[config.mk]
export PLATFORM = asap7
export DESIGN_NAME = lmg_move_packer
export DESIGN_NICKNAME = d
export VERILOG_FILES = /design/src/rtl/lmg_pkg.sv /design/src/rtl/lmg_word_fifo.sv /design/src/rtl/lmg_move_packer.sv
export SDC_FILE = /design/constraint.sdc
export NUM_CORES = 2
export LEC_CHECK = 0
export ABC_AREA = 1
export BUFFER_PORTS_ARGS = -buffer_cell BUFx3_ASAP7_75t_R
export CAP_MARGIN = 5
export CELL_PAD_IN_SITES_DETAIL_PLACEMENT = 0
export CELL_PAD_IN_SITES_GLOBAL_PLACEMENT = 1
export CORE_MARGIN = 2
export CORE_UTILIZATION = 25
export CORNER = WC
export DETAILED_ROUTE_END_ITERATION = 10
export PLACE_DENSITY = 0.59
export SYNTH_ARGS = -nofsm -noshare
export SYNTH_HDL_FRONTEND = slang
export SYNTH_SLANG_ARGS = --single-unit
[constraint.sdc]
# times in ps, capacitances in fF
create_clock -name clk -period 2280 [get_ports clk]
set_input_delay 456 -clock clk [delete_from_list [all_inputs] [get_ports clk]]
set_output_delay 456 -clock clk [all_outputs]
set_load 1 [all_outputs]
[src/rtl/lmg_pkg.sv]
// Shared types and constants for the legal-move-generator output packer.
// Optional build macro: LMG_MOVE_COUNT_EN (adds move_count output on the top).
package lmg_pkg;

  localparam int unsigned SLOT_W      = 19;
  localparam int unsigned SLOTS       = 8;
  localparam int unsigned WORD_W      = SLOT_W * SLOTS;  // 152
  localparam int unsigned MOVE_W      = 18;
  localparam int unsigned INVALID_OFS = 18;

  typedef logic [SLOT_W-1:0]             slot_t;
  typedef logic [SLOTS-1:0][SLOT_W-1:0]  word_t;

  localparam slot_t EMPTY_SLOT = 19'h40000;
  localparam word_t EMPTY_WORD = {SLOTS{EMPTY_SLOT}};

  typedef enum logic [1:0] {
    IDLE    = 2'd0,
    COLLECT = 2'd1,
    FLUSH   = 2'd2,
    DONE    = 2'd3
  } state_t;

  // A slot carrying a real move: invalid flag clear.
  function automatic slot_t mkSlot(input logic [MOVE_W-1:0] mv);
    return {1'b0, mv};
  endfunction

endpackage

[src/rtl/lmg_word_fifo.sv]
// Word FIFO between the move packer and the control block.
// Registered read port; an empty pop returns the all-invalid word.
module lmg_word_fifo
  import lmg_pkg::*;
#(
  parameter int unsigned DEPTH  = 16,
  parameter int unsigned ADDR_W = 4
) (
  input  logic  clk,
  input  logic  reset,
  input  logic  clear,
  input  logic  push,
  input  word_t pushData,
  input  logic  pop,
  output word_t dout,
  output logic  full,
  output logic  empty
);

  localparam logic [ADDR_W:0] PTR_ONE = 1;

  word_t             mem [DEPTH];
  logic [ADDR_W:0]   wptr;
  logic [ADDR_W:0]   rptr;
  logic              doPush;
  logic              doPop;

  assign empty  = (wptr == rptr);
  assign full   = (wptr[ADDR_W] != rptr[ADDR_W]) &&
                  (wptr[ADDR_W-1:0] == rptr[ADDR_W-1:0]);
  assign doPush = push && !full && !clear;
  assign doPop  = pop && !empty;

  // Storage array; no reset needed, pointers define validity.
  always_ff @(posedge clk) begin
    if (doPush) mem[wptr[ADDR_W-1:0]] <= pushData;
  end

  // Pointers and registered read word.
  always_ff @(posedge clk or posedge reset) begin
    if (reset) begin
      wptr <= '0;
      rptr <= '0;
      dout <= EMPTY_WORD;
    end else if (clear) begin
      wptr <= '0;
      rptr <= '0;
      dout <= EMPTY_WORD;
    end else begin
      if (doPush) wptr <= wptr + PTR_ONE;
      if (pop) begin
        if (doPop) begin
          dout <= mem[rptr[ADDR_W-1:0]];
          rptr <= rptr + PTR_ONE;
        end else begin
          dout <= EMPTY_WORD;
        end
      end
    end
  end

endmodule

[src/rtl/lmg_move_packer.sv]
// Packs 18-bit moves eight to a word, pads the last partial word with
// invalid slots and buffers words for the control block.
// Optional build macro: LMG_MOVE_COUNT_EN (saturating accepted-move counter).
module lmg_move_packer
  import lmg_pkg::*;
#(
  parameter int unsigned FIFO_DEPTH = 16,
  parameter int unsigned ADDR_W     = 4
) (
  input  logic              clk,
  input  logic              reset,
  input  logic              start,
  input  logic              move_valid,
  input  logic [MOVE_W-1:0] move_data,
  output logic              move_ready,
  input  logic              gen_done,
  input  logic              rden,
  output logic [WORD_W-1:0] fifo_out,
  output logic              fifo_empty,
  output logic              done
`ifdef LMG_MOVE_COUNT_EN
  ,
  output logic [9:0]        move_count
`endif
);

  state_t      state;
  state_t      nextState;
  word_t       slots;
  logic [2:0]  slotCnt;
  logic [2:0]  cntAfter;
  logic        accept;
  logic        push;
  word_t       pushWord;
  word_t       fifoWord;
  logic        fifoFull;

  // A move presented alongside start is dropped: start wins.
  assign accept   = (state == COLLECT) && move_valid && move_ready && !start;
  assign cntAfter = accept ? (slotCnt + 3'd1) : slotCnt;
  assign fifo_out = fifoWord;

  // State register.
  always_ff @(posedge clk or posedge reset) begin
    if (reset) state <= IDLE;
    else       state <= nextState;
  end

  // Next-state selection; start restarts from any state.
  always_comb begin
    nextState = state;
    if (start) begin
      nextState = COLLECT;
    end else begin
      unique case (state)
        COLLECT: if (gen_done) nextState = (cntAfter != 3'd0) ? FLUSH : DONE;
        FLUSH:   if (!fifoFull) nextState = DONE;
        default: ;
      endcase
    end
  end

  // Handshake, done flag and FIFO write selection.
  always_comb begin
    move_ready = 1'b0;
    done       = 1'b0;
    push       = 1'b0;
    pushWord   = slots;
    unique case (state)
      COLLECT: begin
        move_ready = !(slotCnt == 3'd7 && fifoFull);
        if (accept && slotCnt == 3'd7) begin
          push                 = 1'b1;
          pushWord[SLOTS-1]    = mkSlot(move_data);
        end
      end
      FLUSH:   push = !fifoFull && !start;
      DONE:    done = 1'b1;
      default: ;
    endcase
  end

  // Slot register: unfilled slots always hold the invalid pattern, so the
  // flush word is simply the register contents.
  always_ff @(posedge clk or posedge reset) begin
    if (reset) begin
      slots   <= EMPTY_WORD;
      slotCnt <= '0;
    end else if (start) begin
      slots   <= EMPTY_WORD;
      slotCnt <= '0;
    end else if (accept) begin
      if (slotCnt == 3'd7) slots <= EMPTY_WORD;
      else                 slots[slotCnt] <= mkSlot(move_data);
      slotCnt <= slotCnt + 3'd1;
    end else if (state == FLUSH && !fifoFull) begin
      slots   <= EMPTY_WORD;
      slotCnt <= '0;
    end
  end

`ifdef LMG_MOVE_COUNT_EN
  // Saturating count of accepted moves for the current board.
  always_ff @(posedge clk or posedge reset) begin
    if (reset)                             move_count <= '0;
    else if (start)                        move_count <= '0;
    else if (accept && move_count != '1)   move_count <= move_count + 10'd1;
  end
`endif

  lmg_word_fifo #(
    .DEPTH  (FIFO_DEPTH),
    .ADDR_W (ADDR_W)
  ) uFifo (
    .clk      (clk),
    .reset    (reset),
    .clear    (start),
    .push     (push),
    .pushData (pushWord),
    .pop      (rden),
    .dout     (fifoWord),
    .full     (fifoFull),
    .empty    (fifo_empty)
  );

endmodule

### Yosys cells after proc, flatten, opt, wreduce, memory -nomap -nowiden

Memories as Yosys holds them, arrays and structs flattened.
Cells that the tools add are included.

| storage, ports and cells | value |
|---|---|
| register bits after elaboration | 319 |
| memory bits (writable) | 2,432 |
| input port bits | 24 |
| word-level logic and storage cells | 91 |
| memories kept | 1 |

Memory list:

| memory | depth | width | read ports | clocked after Yosys merged registers in | wr ports | RTL line | source |
|---|---|---|---|---|---|---|---|
| uFifo.mem | 16 | 152 | 1 | 0 | 1 | lmg_word_fifo.sv:22 | `word_t mem [DEPTH];` |

| operators by class | value |
|---|---|
| add/sub/neg operators | 3 |
| $lt $le $gt $ge | 2 |
| equal/unequal tests | 9 |
| mux-type cells | 32 |
| reduce and logical (&&, ||, !) cells | 24 |

Operators by type and width:

| cell | count |
|---|---|
| two-way mux 152 bit | 7 |
| bitwise mux 152 bit | 1 |
| demux 19 bit (select 3 bit) | 1 |
| two-way mux 19 bit | 3 |
| two-way mux 5 bit | 5 |
| logical AND 1 bit | 12 |
| two-way mux 3 bit | 4 |
| adder 5 x 1 -> 5 bit, second input constant | 2 |
| nonzero test 3 bit | 3 |
| two-way mux 1 bit | 6 |
| two-way mux 2 bit | 3 |
| != test 3 bit, second input constant | 2 |
| nonzero test 2 bit | 3 |
| equality test 5 bit | 1 |
| equality test 2 bit, second input constant | 2 |
| equality test 4 bit | 1 |
| logical NOT 1 bit | 4 |
| less-than comparator 3 x 4 -> 1 bit, second input constant | 1 |
| one-hot mux 2 bit (2 select lines) | 1 |
| adder 3 x 1 -> 3 bit, second input constant | 1 |
| equality test 3 bit, second input constant | 1 |
| greater-or-equal comparator 3 x 1 -> 1 bit, second input constant | 1 |
| AND reduction 3 bit | 1 |
| equality test 2 x 1 -> 1 bit, second input constant | 1 |
| 3 further kinds | 3 |

### Logic depth before layout (Yosys ltp)

| logic depth | value |
|---|---|
| depth in word-level cells | 14 |
| mapped depth | 13 |
| gate-level depth less buffers | 9 |

### Cells and area by module

Synthesis repeated with hierarchy kept, for this count alone.

| unflattened totals | value |
|---|---|
| cell total of the unflattened synthesis | 19,321 |
| area, all modules | 2,472.506 µm² |

Modules (own cells, without submodules):

| module | instances | cells each | area each (µm²) | seq. area each (µm²) |
|---|---|---|---|---|
| lmg_word_fifo | 1 | 18,649 | 2,373.609 | 770.582 |
| lmg_move_packer | 1 | 672 | 98.896 | 52.692 |

### Worst setup path after synthesis

Ideal clock, no wire load.

| timing | value |
|---|---|
| path type | input-to-reg |
| from | in start |
| to | mem uFifo.mem[0][141] (netlist name) |
| data arrival time | 863.4 ps |
| path slack | 1,386.6 ps |
| stages | 10 |
| path buffers | 4 |
| cells stage by stage | BUFx3 > INVx1 > AND2x2 > BUFx3 > BUFx3 > NAND3x1 > NOR2x2 > BUFx3 > NOR2x1 > NOR2x1 |

| on the way | value |
|---|---|
| word-level cells in the longest chain between the ends | 9 |
| elaborated cells between the ends (all ways) | 12 |
| those cells by class | 6 x mux; 6 x reduce/logical |

RTL lines:

| item | RTL line | source |
|---|---|---|
| start, declared | lmg_move_packer.sv:12 | `input logic start,` |
| logical NOT 1 bit (*) | lmg_word_fifo.sv:31, lmg_move_packer.sv:39, lmg_move_packer.sv:77 |  |
| logical AND 1 bit | lmg_move_packer.sv:39 | `assign accept = (state == COLLECT) && move_valid && move_ready && !start;` |
| logical AND 1 bit | lmg_move_packer.sv:72 | `if (accept && slotCnt == 3'd7) begin` |
| two-way mux 1 bit | lmg_move_packer.sv:72 |  |
| one-hot mux 1 bit (2 select lines) | lmg_move_packer.sv:69 | `unique case (state)` |
| logical AND 1 bit (2 in a row) | lmg_word_fifo.sv:31 | `assign doPush = push && !full && !clear;` |
| two-way mux 1 bit | lmg_word_fifo.sv:36 | `if (doPush) mem[wptr[ADDR_W-1:0]] <= pushData;` |
| two-way mux 1 bit (not written as such) | lmg_word_fifo.sv:36 |  |
| end, declared | lmg_word_fifo.sv:22 |  |

Mark *: on every way between the ends. The rest lies on a longest branch, timed or not.

### Worst setup path after layout

| timing | value |
|---|---|
| from | in start |
| to | mem uFifo.mem[4][4] (netlist name) |

| on the way | value |
|---|---|
| word-level cells in the longest chain between the ends | 9 |
| elaborated cells between the ends (all ways) | 10 |
| those cells by class | 4 x mux; 6 x reduce/logical |

RTL lines:

| item | RTL line |
|---|---|
| logical NOT 1 bit (*) | lmg_word_fifo.sv:31, lmg_move_packer.sv:39, lmg_move_packer.sv:77 |
| logical AND 1 bit | lmg_move_packer.sv:39 |
| logical AND 1 bit | lmg_move_packer.sv:72 |
| two-way mux 1 bit | lmg_move_packer.sv:72 |
| one-hot mux 1 bit (2 select lines) | lmg_move_packer.sv:69 |
| logical AND 1 bit | lmg_word_fifo.sv:31 |
| logical AND 1 bit (*) | lmg_word_fifo.sv:31 |
| two-way mux 1 bit (*) | lmg_word_fifo.sv:36 |
| two-way mux 1 bit (not written as such) (*) | lmg_word_fifo.sv:36 |

Marked as above.

==> results.json <==
{
  "wl_per_cell_um": 3.68,
  "final_util": 0.256,
  "post-cts-setup-buffers": 0,
  "holdPathEnd": "uFifo.mem[15][146]",
  "synth_seq_cells": 2733,
  "grt_pass1_wl_mm": 92.5,
  "synthCells": 17500,
  "syn2layout_area_growth_pct": 2.01,
  "dp_hpwl_mm": 39.0,
  "dr_wl_m3_mm": 33.4,
  "wl_m2_mm": 28.6,
  "die_w_um": 97.8,
  "m4WireLength_mm": 5.07,
  "timing.max_slew.rel_slack": 0.0485,
  "critPathLaunch": "start",
  "tightest_slew_ps": 304,
  "clk_pin_slew_worst_paths_ps": 22,
  "max_cap_viol_count": 0,
  "slew_viol_final": 0,
  "top_layer_used": "M7",
  "die-area_um2": 9560,
  "coreArea_um2": 8750,
  "root_buffer": "BUFx24",
  "final_nets": 17200,
  "worstPathMaxFanout": 35,
  "r2r_setup_slack_ps": 1051,
  "yosys_warnings": 1,
  "max_stage_delay_ps": 164,
  "rsz0062_at_grt": "no",
  "num_rows": 346,
  "finalSetupViolations": 0,
  "fillCellCount": 37000,
  "yosysUniqueCellTypes": 34,
  "total_power_mw": 3.48,
  "final_common_cell": "NOR2x1",
  "initial_core_util": 0.251,
  "place.gp.congestion": 0.551,
  "grt_max_degree": 76,
  "vias_per_cell": 8.05,
  "crit_slowest_cell": "AND4x1",
  "startpoint_type": "input port",
  "syn_area_um2": 2200,
  "syn_area_per_cell_um2": 0.126,
  "via_count": 149000,
  "io_buffers": 178,
  "irDropWorstVdd_uv": 782,
  "min_path_cells": 1,
  "drc": 0,
  "crit_chain": "BUFx3 > INVx1 > AND2x2 > AND4x1 > BUFx2 > OAI21x1 > BUFx5 > BUFx6f > BUFx16f > BUFx16f > NOR2x1 > NOR2x1",
  "run_status": "finished clean",
  "grt_use_total": 0.0821,
  "min_period_ps": 1357,
  "rr_startpoint": "uFifo.wptr[2]",
  "clkLatencyLatePin_ps": 187,
  "multi_input_area_um2": 1080,
  "grt-ovfl-total": 0,
  "final_layout_size_suffix_gt1_frac": 0.0897,
  "hp-class": "reg -> reg",
  "fmax_mhz": 737,
  "drtIter0Drc": 2231,
  "r2r_end": "uFifo.mem[12][7]",
  "skew_ps": 19.0,
  "regArea_um2": 823,
  "fp.dieH_um": 97.8,
  "hp-start": "uFifo.mem[15][146]",
  "first_pass_iters": 6,
  "mostFrequentLayoutCells": "NOR2x1, INVx1, AOI21x1, DFFHQNx1, AO21x1",
  "rr_worst_depth": 12,
  "seq_area_frac_synth": 0.375,
  "ant_nets": 0,
  "cts_tree": "done",
  "critPathKind": "in -> reg",
  "p_leak_nw": 29400,
  "grt_pass1_vias": 123000,
  "cts.sinks": 2733,
  "cts_hold_buffers": 0,
  "crit_required_ps": 2448,
  "cp-end-kind": "flop",
  "hold_violations": 0,
  "cts_resized": 0,
  "cp.arrival_ps": 1524,
  "fin_tns_setup_ps": 0,
  "power_density_nw_per_um2": 1550,
  "htree_levels": 4,
  "finalCritPeriodShare": 0.595,
  "wl_mm": 68.1,
  "clock_path_buffers": 4,
  "diodes": 0,
  "io_pins": 179,
  "cts_made_buffers": 174
}
-- flip-flops by register name, summed over array words and instances, names as in the netlist --
register    count
pushWord      133
slotCnt         3
slots           1
state           2
uFifo.dout    152
uFifo.mem    2432
uFifo.rptr      5
uFifo.wptr      5
-- where the power goes --
group | switching [mW] | leakage (nW) | internal (mW)
Combinational | 0.577 | 20400 | 0.376
Clock | 0.447 | 2100 | 0.710
Sequential | 0.0475 | 6820 | 1.29
Total | 1.07 | 29400 | 2.37
-- logic make-up (layout without fill, tap and decap cells) --
group | Yosys count | count (layout) | share of synthesized area
compound gates | 5056 | 5056 | 0.276
xor+xnor | 12 | 12 | 0.000889
buf+inv | 4255 | 3780 | 0.132
flops | 2733 | 2733 | 0.375
other cells | 1 | 301 | 0.0000199
simple gates | 5398 | 5398 | 0.217
-- Yosys cell counts --
master | count | share of area
OAI21x1 | 240 | 0.013
OR3x1 | 116 | 0.0046
NAND3x1 | 37 | 0.0027
AO221x1 | 97 | 0.0064
DFFHQNx1 | 2432 | 0.32
INVx1 | 2761 | 0.055
XNOR2x2 | 3 | 0.00022
DFFASRHQNx1 | 301 | 0.052
BUFx2 | 820 | 0.027
BUFx5 | 230 | 0.012
BUFx4 | 8 | 0.00037
AO21x1 | 1094 | 0.044
XOR2x2 | 7 | 0.00051
OA21x2 | 396 | 0.018
INVx2 | 2 | 0.000053
TIEHIx1 | 1 | 0.000020
AND2x2 | 89 | 0.0035
NOR2x2 | 27 | 0.0018
AOI22x1 | 199 | 0.013
XNOR2x1 | 2 | 0.00016
AOI21x1 | 2432 | 0.13
OR4x1 | 1 | 0.000046
BUFx12f | 226 | 0.027
AND3x1 | 15 | 0.00060
AO22x1 | 82 | 0.0049
NOR3x1 | 1 | 0.000073
BUFx4f | 63 | 0.0033
BUFx3 | 104 | 0.0041
NOR2x1 | 4842 | 0.19
BUFx6f | 41 | 0.0027
NAND2x1 | 263 | 0.010
AOI221x1 | 498 | 0.046
OAI22x1 | 18 | 0.0012
AND4x1 | 7 | 0.00033
-- worst max-delay path by stage --
| stage | slack (ps) | depth (start not counted) | endpoint |
|---|---|---|---|
| 6_report | 923 | 12 | uFifo.mem[4][4] |
| 5_1_grt | 942 | 12 | uFifo.mem[4][150] |
| 4_1_cts | 1015 | 11 | uFifo.mem[5][48] |
| 3_5_place_dp | 794 | 11 | uFifo.mem[5][44] |
| 3_3_place_gp | 806 | 11 | uFifo.mem[5][44] |
| 2_1_floorplan | 889 | 1 | pushWord[113] |
-- layout make-up --
class / instances / share of cell area
Clock inverter: 46 / 0.00324
Tie cell: 301 / 0.00587
Clock buffer: 277 / 0.0407
Tap cell: 1214 / 0.0158
Multi-Input combinational cell: 10500 / 0.484
Sequential cell: 2733 / 0.367
Inverter: 2763 / 0.0540
Timing Repair Buffer: 694 / 0.0294
-- per-stage QoR --
stage / instances / cell area, µm² / hold slack (ps) / setup WS (ps)
6_report: 18500 / 2240 / 77.1 / 923
4_1_cts: 18500 / 2240 / 77.7 / 1015
2_1_floorplan: 17800 / 2210 / 74.3 / 889
3_3_place_gp: 18200 / 2140 / 76.3 / 806
5_1_grt: 18500 / 2240 / 79.1 / 942
3_5_place_dp: 18200 / 2140 / 76.9 / 794
-- worst max-delay path: cells and delay by family --
family / cells / cell delay (ps)
AOI/OAI and AO/OA: 1 / 83
buffers and inverters: 7 / 489
and+or+nand+nor: 4 / 356
-- metal layers --
metal | up-vias | global-route usage
M5 | 2 | 0.00841
M2 | 87500 | 0.201
M7 | - | 0
M1 | 54000 | -
M3 | 6822 | 0.171
M4 | 566 | 0.0160
M6 | 2 | 0
Note: power is estimated with default switching activity, not from simulation.
